**src/rtl/pc_pkg.sv**
```systemverilog
// pc_pkg: shared types and constants for the program-counter unit.
// The next-PC select enum, default width/step values and a log2 helper
// used to size the return-stack pointer.
package pc_pkg;

    typedef enum logic [2:0] {
        SEL_SEQ    = 3'd0,
        SEL_BRANCH = 3'd1,
        SEL_CALL   = 3'd2,
        SEL_JUMP   = 3'd3,
        SEL_RETURN = 3'd4
    } pc_sel_e;

    localparam int PC_WIDTH_DEF = 32;
    localparam int PC_STEP_DEF  = 4;

    // Smallest r with 2**r >= depth; depth is a power of two >= 2.
    function automatic int log2_depth(input int depth);
        int r;
        r = 0;
        for (int i = 0; i < 31; i++) begin
            if ((32'sd1 <<< i) < depth) begin
                r = i + 1;
            end else begin
                r = r;
            end
        end
        return r;
    endfunction

endpackage

```
**src/rtl/pc_unit_add.sv**
```systemverilog
// ADD: constant-operand adder, Y = A + B modulo 2**WIDTH.
// Used by pc_unit as the sequential-step incrementer.
module ADD #(
    parameter int WIDTH = 32,
    parameter int B     = 4
) (
    input  logic [WIDTH-1:0] A,
    output logic [WIDTH-1:0] Y
);

    localparam logic [WIDTH-1:0] B_VEC = WIDTH'(B);

    assign Y = A + B_VEC;

endmodule

```
**src/rtl/pc_unit_return_stack.sv**
```systemverilog
// return_stack: circular LIFO of return addresses for pc_unit.
// A push when full overwrites the oldest entry and the count saturates at
// DEPTH. A pop on an empty stack is ignored. Push wins if both are raised,
// although the owner never raises both together.
module return_stack
    import pc_pkg::*;
#(
    parameter int WIDTH = PC_WIDTH_DEF,
    parameter int DEPTH = 4
) (
    input  logic             Clock,
    input  logic             Reset,
    input  logic             Push,
    input  logic             Pop,
    input  logic [WIDTH-1:0] PushData,
    output logic [WIDTH-1:0] Top,
    output logic             Empty,
    output logic             Full
);

    localparam int            AW       = log2_depth(DEPTH);
    localparam logic [AW-1:0] ONE_IDX  = AW'(1);
    localparam logic [AW:0]   ONE_CNT  = (AW+1)'(1);
    localparam logic [AW:0]   FULL_CNT = (AW+1)'(DEPTH);

    logic [WIDTH-1:0] mem_r [DEPTH];
    logic [AW-1:0]    ptr_r;     // next slot to write
    logic [AW:0]      count_r;
    logic [AW-1:0]    top_idx_s;

    assign top_idx_s = ptr_r - ONE_IDX;
    assign Top       = mem_r[top_idx_s];
    assign Empty     = (count_r == '0);
    assign Full      = (count_r == FULL_CNT);

    // Pointer and occupancy count; reset discards every entry.
    always_ff @(posedge Clock) begin
        if (Reset) begin
            ptr_r   <= '0;
            count_r <= '0;
        end else if (Push) begin
            ptr_r   <= ptr_r + ONE_IDX;
            count_r <= Full ? count_r : (count_r + ONE_CNT);
        end else if (Pop && !Empty) begin
            ptr_r   <= top_idx_s;
            count_r <= count_r - ONE_CNT;
        end else begin
            ptr_r   <= ptr_r;
            count_r <= count_r;
        end
    end

    // Entry storage; contents are don't-care until pushed.
    always_ff @(posedge Clock) begin
        if (Push && !Reset) begin
            mem_r[ptr_r] <= PushData;
        end
    end

endmodule

```
**src/rtl/pc_unit.sv**
```systemverilog
// pc_unit: fetch-stage program counter.
// Sequential advance by STEP, redirects with priority
// Branch > Call > Jump > Return > sequential, stall via Enable, and an
// optional return-address stack built only when PC_RAS_EN is defined.
// Without PC_RAS_EN, Call behaves as Jump and Return is ignored.
module pc_unit
    import pc_pkg::*;
#(
    parameter int               WIDTH        = PC_WIDTH_DEF,
    parameter int               STEP         = PC_STEP_DEF,
    parameter logic [WIDTH-1:0] RESET_VECTOR = '0,
    parameter int               RAS_DEPTH    = 4
) (
    input  logic             Clock,
    input  logic             Reset,
    input  logic             Enable,
    input  logic             BranchTaken,
    input  logic [WIDTH-1:0] BranchTarget,
    input  logic             Jump,
    input  logic             Call,
    input  logic             Return,
    input  logic [WIDTH-1:0] JumpTarget,
    output logic [WIDTH-1:0] Out,
    output logic [WIDTH-1:0] OutPlusStep,
    output logic             RasEmpty,
    output logic             RasFull,
    output logic             Underflow
);

    logic [WIDTH-1:0] out_r;
    logic [WIDTH-1:0] plus_step_s;
    logic [WIDTH-1:0] next_pc_s;
    logic [WIDTH-1:0] ras_top_s;
    logic             ras_empty_s;
    logic             ras_full_s;
    logic             ret_req_s;
    logic             push_s;
    logic             pop_s;
    logic             underflow_next_s;
    logic             underflow_r;
    pc_sel_e          sel_s;

    ADD #(.WIDTH(WIDTH), .B(STEP)) u_inc (
        .A (out_r),
        .Y (plus_step_s)
    );

`ifdef PC_RAS_EN
    assign ret_req_s = Return;

    return_stack #(.WIDTH(WIDTH), .DEPTH(RAS_DEPTH)) u_ras (
        .Clock    (Clock),
        .Reset    (Reset),
        .Push     (push_s),
        .Pop      (pop_s),
        .PushData (plus_step_s),
        .Top      (ras_top_s),
        .Empty    (ras_empty_s),
        .Full     (ras_full_s)
    );
`else
    logic ras_unused_s;
    assign ret_req_s    = 1'b0;
    assign ras_top_s    = '0;
    assign ras_empty_s  = 1'b1;
    assign ras_full_s   = 1'b0;
    assign ras_unused_s = ^{Return, push_s, pop_s, 32'(RAS_DEPTH)};
`endif

    // Priority select of the next-PC source and the stack side effects.
    always_comb begin
        sel_s            = SEL_SEQ;
        next_pc_s        = plus_step_s;
        if (BranchTaken) begin
            sel_s = SEL_BRANCH;
        end else if (Call) begin
            sel_s = SEL_CALL;
        end else if (Jump) begin
            sel_s = SEL_JUMP;
        end else if (ret_req_s) begin
            sel_s = SEL_RETURN;
        end else begin
            sel_s = SEL_SEQ;
        end
        case (sel_s)
            SEL_SEQ:    next_pc_s = plus_step_s;
            SEL_BRANCH: next_pc_s = BranchTarget;
            SEL_CALL:   next_pc_s = JumpTarget;
            SEL_JUMP:   next_pc_s = JumpTarget;
            SEL_RETURN: next_pc_s = ras_empty_s ? plus_step_s : ras_top_s;
            default:    next_pc_s = plus_step_s;
        endcase
        push_s           = Enable && (sel_s == SEL_CALL) && !Reset;
        pop_s            = Enable && (sel_s == SEL_RETURN) && !ras_empty_s && !Reset;
        underflow_next_s = Enable && (sel_s == SEL_RETURN) && ras_empty_s;
    end

    // PC register: reset overrides everything, stall holds.
    always_ff @(posedge Clock) begin
        if (Reset) begin
            out_r <= RESET_VECTOR;
        end else if (Enable) begin
            out_r <= next_pc_s;
        end else begin
            out_r <= out_r;
        end
    end

    // One-cycle underflow pulse; a stalled cycle clears it.
    always_ff @(posedge Clock) begin
        if (Reset) begin
            underflow_r <= 1'b0;
        end else begin
            underflow_r <= underflow_next_s;
        end
    end

    assign Out         = out_r;
    assign OutPlusStep = plus_step_s;
    assign RasEmpty    = ras_empty_s;
    assign RasFull     = ras_full_s;
    assign Underflow   = underflow_r;

endmodule

```
**config.mk**
```make
export PLATFORM = ihp-sg13g2
export DESIGN_NAME = pc_unit
export DESIGN_NICKNAME = d
export VERILOG_FILES = /design/src/rtl/pc_pkg.sv /design/src/rtl/pc_unit_add.sv /design/src/rtl/pc_unit_return_stack.sv /design/src/rtl/pc_unit.sv
export SDC_FILE = /design/constraint.sdc
export NUM_CORES = 1
export LEC_CHECK = 0
export BUFFER_PORTS_ARGS = -buffer_cell sg13g2_buf_2
export CAP_MARGIN = 5
export CELL_PAD_IN_SITES_DETAIL_PLACEMENT = 0
export CELL_PAD_IN_SITES_GLOBAL_PLACEMENT = 1
export CORE_AREA = 25 25 134 158
export DETAILED_ROUTE_END_ITERATION = 10
export DIE_AREA = 0 0 159 183
export HOLD_SLACK_MARGIN = 0.03
export PLACE_DENSITY = 0.78
export SYNTH_ARGS = -nofsm -noshare
export SYNTH_HDL_FRONTEND = slang
export SYNTH_SLANG_ARGS = --single-unit
```
**constraint.sdc**
```tcl
create_clock -name Clock -period 2.5 [get_ports Clock]
set_input_delay 0.25 -clock Clock [delete_from_list [all_inputs] [get_ports Clock]]
set_output_delay 0.25 -clock Clock [all_outputs]
set_load 0.05 [all_outputs]
```
==> impl_metrics.tcl, run 1 <==
set metrics [dict create \
    fin_crit_ns 2.062 \
    cts_htree_levels 3 \
    hpwl_mm 13.15 \
    vias 3113 \
    cap_violations 0 \
    antenna_cells 0 \
    layout.nets 603 \
    maxSlewHeadroom_pct 85.35 \
    crit_arrival_ns 1.81 \
    cts_inserted_buffers 9 \
    synthCells 352 \
    gp_congestion 0.5378 \
    status "completed" \
    crit_type "reg2out" \
    worstHoldPathCells 3 \
    yosys_warnings 1 \
    cts_hold_buffers 0 \
    die_h_um 183 \
    grt_pass1_wl_mm 23.23 \
    hold_start "JumpTarget[3]" \
    cts.sinks 32 \
    drv_slew 0 \
    cts_root_buf "buf_4" \
    die_w_um 159 \
    io_buffers 133 \
    cts.clk_slew.worst_paths_ns 0.04 \
    worstHoldEndpoint "Out[3]" \
    tap_cells 0 \
    reg2reg_from "Out[3]" \
    largest_register_ffs 32 \
    fin_skew_ns 0.003330 \
    crit_fanout 7 \
    dieArea_sq_um 29100 \
    hold_viol 0 \
    drive_gt1_share_pct 27.92 \
    ys_ff_latch 32 \
    drv_fanout 0 \
    ys_seq_area_share_pct 32.49 \
    post-cts-setup-buffer-count 0 \
    drt_wl_total_mm 15.76 \
    timing.setup.tns_ns 0 \
    cts-resized-gates 0 \
    setup_slack_ns 0.4382 \
    via_per_inst 5.874 \
    pin_count 138 \
    grtUsageTotal_pct 7.211 \
    r2r_cells 6 \
    core_area_sq_um 13940 \
    syn-cell-area_sq_um 4824 \
    cts_buffer_depth 2 \
    cts_tree "done" \
    max_freq_mhz 485.0 \
    finalCritPeriodShare_pct 82.47 \
    post-route-drc-count 0 \
    dp_slack_ns 0.6778 \
    clock_latency_ns 0.22 \
    first_iter_violations 217 \
    final_antenna_net_count 0 \
    worstHoldPathType "in2reg" \
    tightest_slew_ns 0.3672 \
    worst_r2r_endpoint "Out[30]" \
    wl_per_cell_um 29.74 \
    dp_cells 521 \
    dr.pass1.iters 4 \
    r2r_slack_ns 0.82 \
    endpoint_kind "output pin" \
    power_mw 1.407 \
    required_ns 2.25 \
    antenna_found_initial 0 \
    setup_viol 0 \
    start_kind "register" \
    p_leak_nw 490.7 \
    areaGrowthSynthToFinish_pct 32.91 \
    rsz0062_at_grt "no" \
    initial_core_util_pct 34.60 \
    worst_ir_drop_vdd_uv 2933 \
    grt_overflow 0 \
    syn-mean-instance-area_sq_um 13.71 \
    synth_cell_types 32 \
    grt_max_degree 9 \
    finalNonFillerCells 530 \
    p_per_area_nw_per_um2 219.5 \
    core.rowCount 34 \
    grt_pass1_vias 3096 \
    hold_slack_ns 0.1951 \
]
[report_power, final]
part | total, mW | internal [mW] | switching, mW
combinational | 0.374 | 0.121 | 0.252
sequential | 0.771 | 0.736 | 0.0351
clock | 0.262 | 0.132 | 0.130
total | 1.41 | 0.990 | 0.417
[placed cells by master, fill, tap and decap left out]
| cell | count |
|---|---|
| nor4_1 | 5 |
| or4_1 | 2 |
| nor2_1 | 9 |
| a22oi_1 | 2 |
| xor2_1 | 5 |
| and3_1 | 5 |
| nand4_1 | 13 |
| and4_1 | 8 |
| or2_2 | 2 |
| nor4_2 | 2 |
| mux2_1 | 1 |
| buf_4 | 9 |
| and2_1 | 10 |
| a221oi_1 | 35 |
| nand2b_1 | 4 |
| nor3_1 | 13 |
| o21ai_1 | 36 |
| xnor2_1 | 24 |
| a21o_1 | 15 |
| buf_1 | 29 |
| inv_1 | 30 |
| buf_2 | 134 |
| nor2b_1 | 2 |
| or3_1 | 2 |
| nand2_1 | 22 |
| tiehi | 33 |
| tielo | 2 |
| nor2_2 | 1 |
| a21oi_1 | 26 |
| dfrbpq_1 | 32 |
| nand3_1 | 15 |
| or2_1 | 2 |
[cell type report]
| type | count | area (sq um) |
|---|---|---|
| Clock buffer | 9 | 130.6 |
| Inverter | 30 | 163.3 |
| Tie cell | 35 | 254.0 |
| Multi-Input combinational cell | 261 | 2870 |
| Sequential cell | 32 | 1568 |
| Timing Repair Buffer | 163 | 1426 |
| Fill cell | 911 | 7530 |
[cells in the mapped netlist, drive strengths merged]
library cell	count	share of area, %
a22oi	2	0.45
nor2	10	1.6
nor4	7	2.0
a21oi	26	4.9
buf	27	4.3
a221oi	35	11
a21o	15	3.9
and4	8	2.4
or2	4	0.83
nand2b	4	0.75
inv	30	3.4
nor3	13	2.4
nand2	22	3.3
and3	5	1.3
or4	2	0.60
and2	10	1.9
tiehi	1	0.15
tielo	1	0.15
or3	2	0.53
xor2	5	1.5
nor2b	2	0.38
dfrbpq	32	32
xnor2	24	7.2
mux2	1	0.38
nand3	15	2.8
nand4	13	2.9
o21ai	36	6.8
[cells by family (layout without fill, tap and decap cells)]
family,count (synthesis),count (layout),synth area share [%]
xor+xnor,29,29,8.725
simple gates,117,117,23.81
buf+inv,57,202,7.710
compound gates,114,114,26.59
flops,32,32,32.49
other cells,2,35,0.3009
mux,1,1,0.3761
[how the worst max path moves through the flow]
stage / startpoint / to / slack [ns] / cells past startpoint
global route: Out[3] / OutPlusStep[30] / 0.22 / 6
detailed placement: Out[3] / OutPlusStep[31] / 0.68 / 6
CTS: Out[3] / OutPlusStep[31] / 0.41 / 6
global placement: Out[3] / OutPlusStep[31] / 0.71 / 6
finish: Out[3] / OutPlusStep[31] / 0.44 / 6
floorplan: Out[3] / OutPlusStep[17] / 0.70 / 5
[metal layers]
metal	vias to the layer above	routed length [um]	GRT usage, %
Metal1	1645	-	-
Metal5	-	0	0
Metal3	79	6909	11.06
Metal2	1389	8278	18.67
Metal4	0	574	0
[stage by stage]
step                      area [sq um]  utilization, %
after floorplan                   5064               -
after global placement            6281           45.05
after detailed placement          6281           45.05
after CTS                         6412           45.99
after global routing              6412           45.99
final                             6412           45.99
[worst max-delay path, cell delays in order, from the launching register on]
cell and delay [ns]:
dfrbpq_1 0.27, nand4_1 0.32, buf_1 0.20, nor4_2 0.24, nand4_1 0.26, xnor2_1 0.12, buf_2 0.17
No activity file was read; power rests on OpenSTA's default activity.
==> run 2: changes to the inputs <==
--- a/config.mk
+++ b/config.mk
@@ -9,9 +9,9 @@
 export CAP_MARGIN = 5
 export CELL_PAD_IN_SITES_DETAIL_PLACEMENT = 0
 export CELL_PAD_IN_SITES_GLOBAL_PLACEMENT = 1
-export CORE_AREA = 25 25 134 158
+export CORE_AREA = 25 25 137 162
 export DETAILED_ROUTE_END_ITERATION = 10
-export DIE_AREA = 0 0 159 183
+export DIE_AREA = 0 0 162 187
 export HOLD_SLACK_MARGIN = 0.03
 export PLACE_DENSITY = 0.78
 export SYNTH_ARGS = -nofsm -noshare
==> constraint.sdc (replaced) <==
create_clock -name Clock -period 1.7 [get_ports Clock]
set_input_delay 0.17 -clock Clock [delete_from_list [all_inputs] [get_ports Clock]]
set_output_delay 0.17 -clock Clock [all_outputs]
set_load 0.05 [all_outputs]
==> run 2 against run 1 <==
Net effect:
- global-route usage rose by 0.17 points
- clock skew up 0.0028 ns
- combinational power grew 59%
- total power increased by 54%
- non-clock buffer count rose by 41
- sequential share of layout area down 1.6 points
- via count grew 9.0%
- routed wire length is 8.9% higher
- clock power rose by 71%
- sequential power grew 47%
- flip-flop and latch count unchanged
- utilization rose by 1.1 points
- critical path type unchanged
- largest cell class unchanged
==> impl_metrics.tcl, run 2 (synthesis gave the netlist of run 1 again) <==
set metrics [dict create \
    endpoint_kind "output pin" \
    pin_count 138 \
    core_area_sq_um 14730 \
    areaGrowthSynthToFinish_pct 43.89 \
    final_antenna_net_count 0 \
    cts.clk_slew.worst_paths_ns 0.04 \
    p_leak_nw 508.6 \
    worstPathCellList "and4_2, nand4_1, buf_1, nor4_2, xnor2_1, buf_4" \
    nFillCells 974 \
    dieArea_sq_um 30290 \
    drt-metal2-wl_mm 9.267 \
    die_h_um 187 \
    drive_gt1_share_pct 30.97 \
    antenna_cells 0 \
    tap_cells 0 \
    crit_arrival_ns 1.49 \
    crit_fanout 5 \
    rsz0062_at_grt "yes" \
    timing.setup.tns_ns 0 \
    grt_max_degree 9 \
    p_per_area_nw_per_um2 312.4 \
    grt_pass1_wl_mm 24.57 \
    hold_viol 0 \
    fin_skew_ns 0.006113 \
    antenna_found_initial 0 \
    slowest_delay_ns 0.23 \
    cts_htree_levels 3 \
    largest_register_ffs 32 \
    io_buffers 133 \
    tightest_slew_ns 0.2970 \
    crit_type "reg2out" \
    slowest_stage "and4_2" \
    grt_pass1_vias 3310 \
    layout_commonest_cell "buf_2" \
    drv_fanout 0 \
    clock_latency_ns 0.22 \
    worstHoldPathType "in2reg" \
    layout.nets 644 \
    cts.sinks 32 \
    status "completed" \
    core.rowCount 35 \
    finalCritPeriodShare_pct 97.94 \
    cts_inserted_buffers 9 \
    worst_ir_drop_vdd_uv 3955 \
    via_per_inst 5.870 \
    gp_congestion 0.5656 \
    required_ns 1.53 \
    wl_metal4_um 437 \
    wl_metal3_mm 7.440 \
    max_freq_mhz 600.6 \
    cap_violations 0 \
    post-route-drc-count 0 \
    drt_wl_total_mm 17.17 \
    layout_common_cells "132 x buf_2, 68 x buf_1, 36 x o21ai_1" \
    cts_buffer_depth 2 \
    finalNonFillerCells 578 \
    hpwl_mm 13.94 \
    start_kind "register" \
    wl_per_cell_um 29.70 \
    maxSlewHeadroom_pct 88.15 \
    vias 3393 \
    dr.pass1.iters 4 \
    cts_root_buf "buf_4" \
    die_w_um 162 \
    first_iter_violations 218 \
    drv_slew 0 \
    grtUsageTotal_pct 7.376 \
    initial_core_util_pct 32.75 \
    setup_viol 0 \
    cts_tree "done" \
    grt_overflow 0 \
    dp_cells 537 \
    fin_crit_ns 1.665 \
]
[run 2: changes by cell type in the layout (fill, tap and decap cells not counted), sizes merged]
cell | before | now
buf | 172 | 220
[run 2: worst max-delay path: cells and delay by family, from the launching register on]
family	cells	cell delay [ns]
and+or+nand+nor	3	0.63
buffers and inverters	2	0.29
DFF	1	0.21
xor gates and xnor gates	1	0.15
[run 2: path summary, 6_finish.rpt]
kind,startpoint,to,slack [ns],cells past startpoint
max,Out[12],OutPlusStep[25],0.04,6
min,JumpTarget[3],Out[3],0.12,3
max reg2reg,Out[12],Out[27],0.31,8
min reg2reg,Out[0],Out[0],0.32,2
[run 2: layout make-up]
type	count	area [sq um]	share of cell area (%)
Multi-Input combinational cell	261	2927	42.16
Timing Repair Buffer	204	1827	26.32
Sequential cell	32	1589	22.90
Tie cell	35	254.0	3.659
Clock buffer	16	181.4	2.614
Inverter	30	163.3	2.352
[run 2: power by group]
group / total, mW / switching [mW] / internal, mW
Combinational: 0.595 / 0.398 / 0.198
Clock: 0.447 / 0.207 / 0.240
Sequential: 1.13 / 0.0375 / 1.09
Total: 2.17 / 0.642 / 1.53
[run 2: per-stage QoR]
step / utilization [%] / hold WS (ns) / area [sq um] / power (mW) / worst slack [ns]
floorplan: - / 0.2718 / 5071 / 1.493 / 0.02707
global placement: 43.60 / 0.3050 / 6423 / 1.706 / 0.1851
detailed placement: 43.60 / 0.3118 / 6423 / 1.715 / 0.1145
CTS: 45.21 / 0.1088 / 6661 / 2.168 / -0.05673
global route: 47.12 / 0.09759 / 6942 / 2.267 / -0.06799
finish: 47.12 / 0.1184 / 6942 / 2.169 / 0.03506
[run 2: what timing repair did]
action,CTS,global route
endpoints found under the hold margin,0,0
endpoints found under the setup margin,7,19
setup buffers,2,23
resized for setup,5,23
pin swaps,3,15
hold buffers,0,0
[run 2: routing by layer]
metal,vias to the layer above,part of all wire (%),global-route usage (%)
Metal5,-,0.14,0
Metal2,1560,54,19.23
Metal1,1738,-,-
Metal4,2,2.5,0.04570
Metal3,93,43,11.22
==> run 3: changes to the inputs <==
--- a/config.mk
+++ b/config.mk
@@ -13,7 +13,7 @@
 export DETAILED_ROUTE_END_ITERATION = 10
 export DIE_AREA = 0 0 162 187
 export HOLD_SLACK_MARGIN = 0.03
-export PLACE_DENSITY = 0.78
+export PLACE_DENSITY_LB_ADDON = 0.1
 export SYNTH_ARGS = -nofsm -noshare
 export SYNTH_HDL_FRONTEND = slang
 export SYNTH_SLANG_ARGS = --single-unit
==> run 3 against run 2 <==
Net effect:
- global-route usage about the same
- die area unchanged
- flip-flop and latch count did not move
- first-iteration DRC count fell by 15%
- non-clock buffer count rose by 2
- via count shrank 3.5%
- critical endpoint is now OutPlusStep[30]
==> impl_metrics.tcl, run 3 (synthesis gave the netlist of run 1 again) <==
set metrics [dict create \
    setup_viol 0 \
    cts.clk_slew.worst_paths_ns 0.04 \
    maxSlewHeadroom_pct 86.77 \
    finalCritPeriodShare_pct 96.20 \
    layout_commonest_cell "buf_2" \
    antenna_found_initial 0 \
    core.rowCount 35 \
    io_buffers 133 \
    cap_violations 0 \
    max_freq_mhz 611.5 \
    r2r_cells 7 \
    tightest_slew_ns 0.3318 \
    cts_tree "done" \
    fin_crit_ns 1.635 \
    multi_input_area_sq_um 2921 \
    areaGrowthSynthToFinish_pct 44.87 \
    required_ns 1.53 \
    p_per_area_nw_per_um2 310.9 \
    wl_metal3_mm 7.519 \
    hold_viol 0 \
    timing.setup.tns_ns 0 \
    fin_area_sq_um 6989 \
    die_h_um 187 \
    core_area_sq_um 14730 \
    crit_fanout 8 \
    p_leak_nw 509.6 \
    crit_type "reg2out" \
    clock_latency_ns 0.23 \
    reg2reg_from "Out[11]" \
    largest_register_ffs 32 \
    dieArea_sq_um 30290 \
    r2r_slack_ns 0.27 \
    worstHoldPathType "in2reg" \
    slowest_delay_ns 0.24 \
    grt_overflow 0 \
    vias 3274 \
    post-route-drc-count 0 \
    worstHoldPathCells 3 \
    initial_core_util_pct 32.75 \
    place_area_sq_um 6445 \
    worst_r2r_endpoint "Out[30]" \
    cts_root_buf "buf_4" \
    grt_pass1_vias 3305 \
    cp_top_family "simple AND/OR/NAND/NOR gates" \
    rsz0062_at_grt "yes" \
    wl_metal4_um 422 \
    drt-metal2-wl_mm 8.841 \
    layout_common_cells "134 x buf_2, 67 x buf_1, 36 x o21ai_1" \
    dr.pass1.iters 4 \
    wl_per_cell_um 28.95 \
    cts_inserted_buffers 9 \
    fin_skew_ns 0.006663 \
    drt_wl_total_mm 16.79 \
    cts.sinks 32 \
    gp_congestion 0.5483 \
    drv_slew 0 \
    hold_start "JumpTarget[3]" \
    slowest_stage "and4_2" \
    cts_hold_buffers 0 \
    start_kind "register" \
    worst-path-buf-inv 2 \
    nFillCells 961 \
    drv_fanout 0 \
    final_antenna_net_count 0 \
    worstHoldEndpoint "Out[3]" \
    cts_htree_levels 3 \
    seqCellArea_sq_um 1589 \
    grt_pass1_wl_mm 24.17 \
    die_w_um 162 \
    grt_max_degree 9 \
    worstPathCellList "and4_2, and4_2, buf_8, nand3_1, xnor2_1, buf_8" \
    status "completed" \
    layout.nets 646 \
    pin_count 138 \
    grtUsageTotal_pct 7.343 \
    crit_arrival_ns 1.47 \
    hold_slack_ns 0.1234 \
    hpwl_mm 13.85 \
    via_per_inst 5.645 \
    endpoint_kind "output pin" \
    first_iter_violations 185 \
    cts_buffer_depth 2 \
    drive_gt1_share_pct 31.03 \
    antenna_cells 0 \
    tap_cells 0 \
    worst_ir_drop_vdd_uv 5363 \
]
## run 3: changes by cell type in the layout (fill, tap and decap cells not counted), sizes merged
| cell | previous run | this run |
|---|---|---|
| buf | 220 | 222 |
## run 3: repair_timing
action | CTS | global route
pin swaps | 4 | 17
setup buffers | 6 | 22
resized for setup | 3 | 27
setup endpoints to repair | 10 | 20
## run 3: stage by stage
| stage | cells | util [%] | power (mW) | setup slack (ns) |
|---|---|---|---|---|
| 3_3_place_gp | 536 | 43.74 | 1.710 | 0.2023 |
| 4_1_cts | 558 | 45.33 | 2.170 | -0.004117 |
| 5_1_grt | 580 | 47.44 | 2.275 | -0.03397 |
| 6_report | 580 | 47.44 | 2.173 | 0.06460 |
| 2_1_floorplan | 385 | - | 1.493 | 0.02707 |
| 3_5_place_dp | 536 | 43.74 | 1.715 | 0.1736 |
## run 3: worst max path at each step
stage | from | to | slack, ns | cells past startpoint
2_1_floorplan | Out[7] | OutPlusStep[17] | 0.03 | 4
3_3_place_gp | Out[11] | OutPlusStep[31] | 0.20 | 6
3_5_place_dp | Out[11] | OutPlusStep[22] | 0.17 | 6
4_1_cts | Out[3] | OutPlusStep[25] | -0.004 | 6
5_1_grt | Out[11] | OutPlusStep[30] | -0.03 | 6
6_report | Out[11] | OutPlusStep[30] | 0.06 | 6
## run 3: layout make-up
| cell class | count | share of cell area [%] |
|---|---|---|
| inverters | 30 | 2.336 |
| repair buffers | 206 | 26.90 |
| tie cells | 35 | 3.634 |
| multi-input cells | 261 | 41.80 |
| flip-flops and latches | 32 | 22.74 |
| clock buffers | 16 | 2.596 |
## run 3: tightest hold or removal path, cell delays in order
cell     delay, ns
buf_2         0.06
nand2_1       0.04
a21oi_1       0.05
## run 3: power by group
group | internal, mW | switching (mW)
Sequential | 1.09 | 0.0394
Clock | 0.240 | 0.212
Combinational | 0.201 | 0.391
Total | 1.53 | 0.642
## run 3: metal layers
metal / part of all wire, % / up-vias / global-route usage, %
Metal1: - / 1738 / -
Metal5: 0.036 / - / 0
Metal2: 53 / 1475 / 18.51
Metal3: 45 / 59 / 11.65
Metal4: 2.5 / 2 / 0.04570
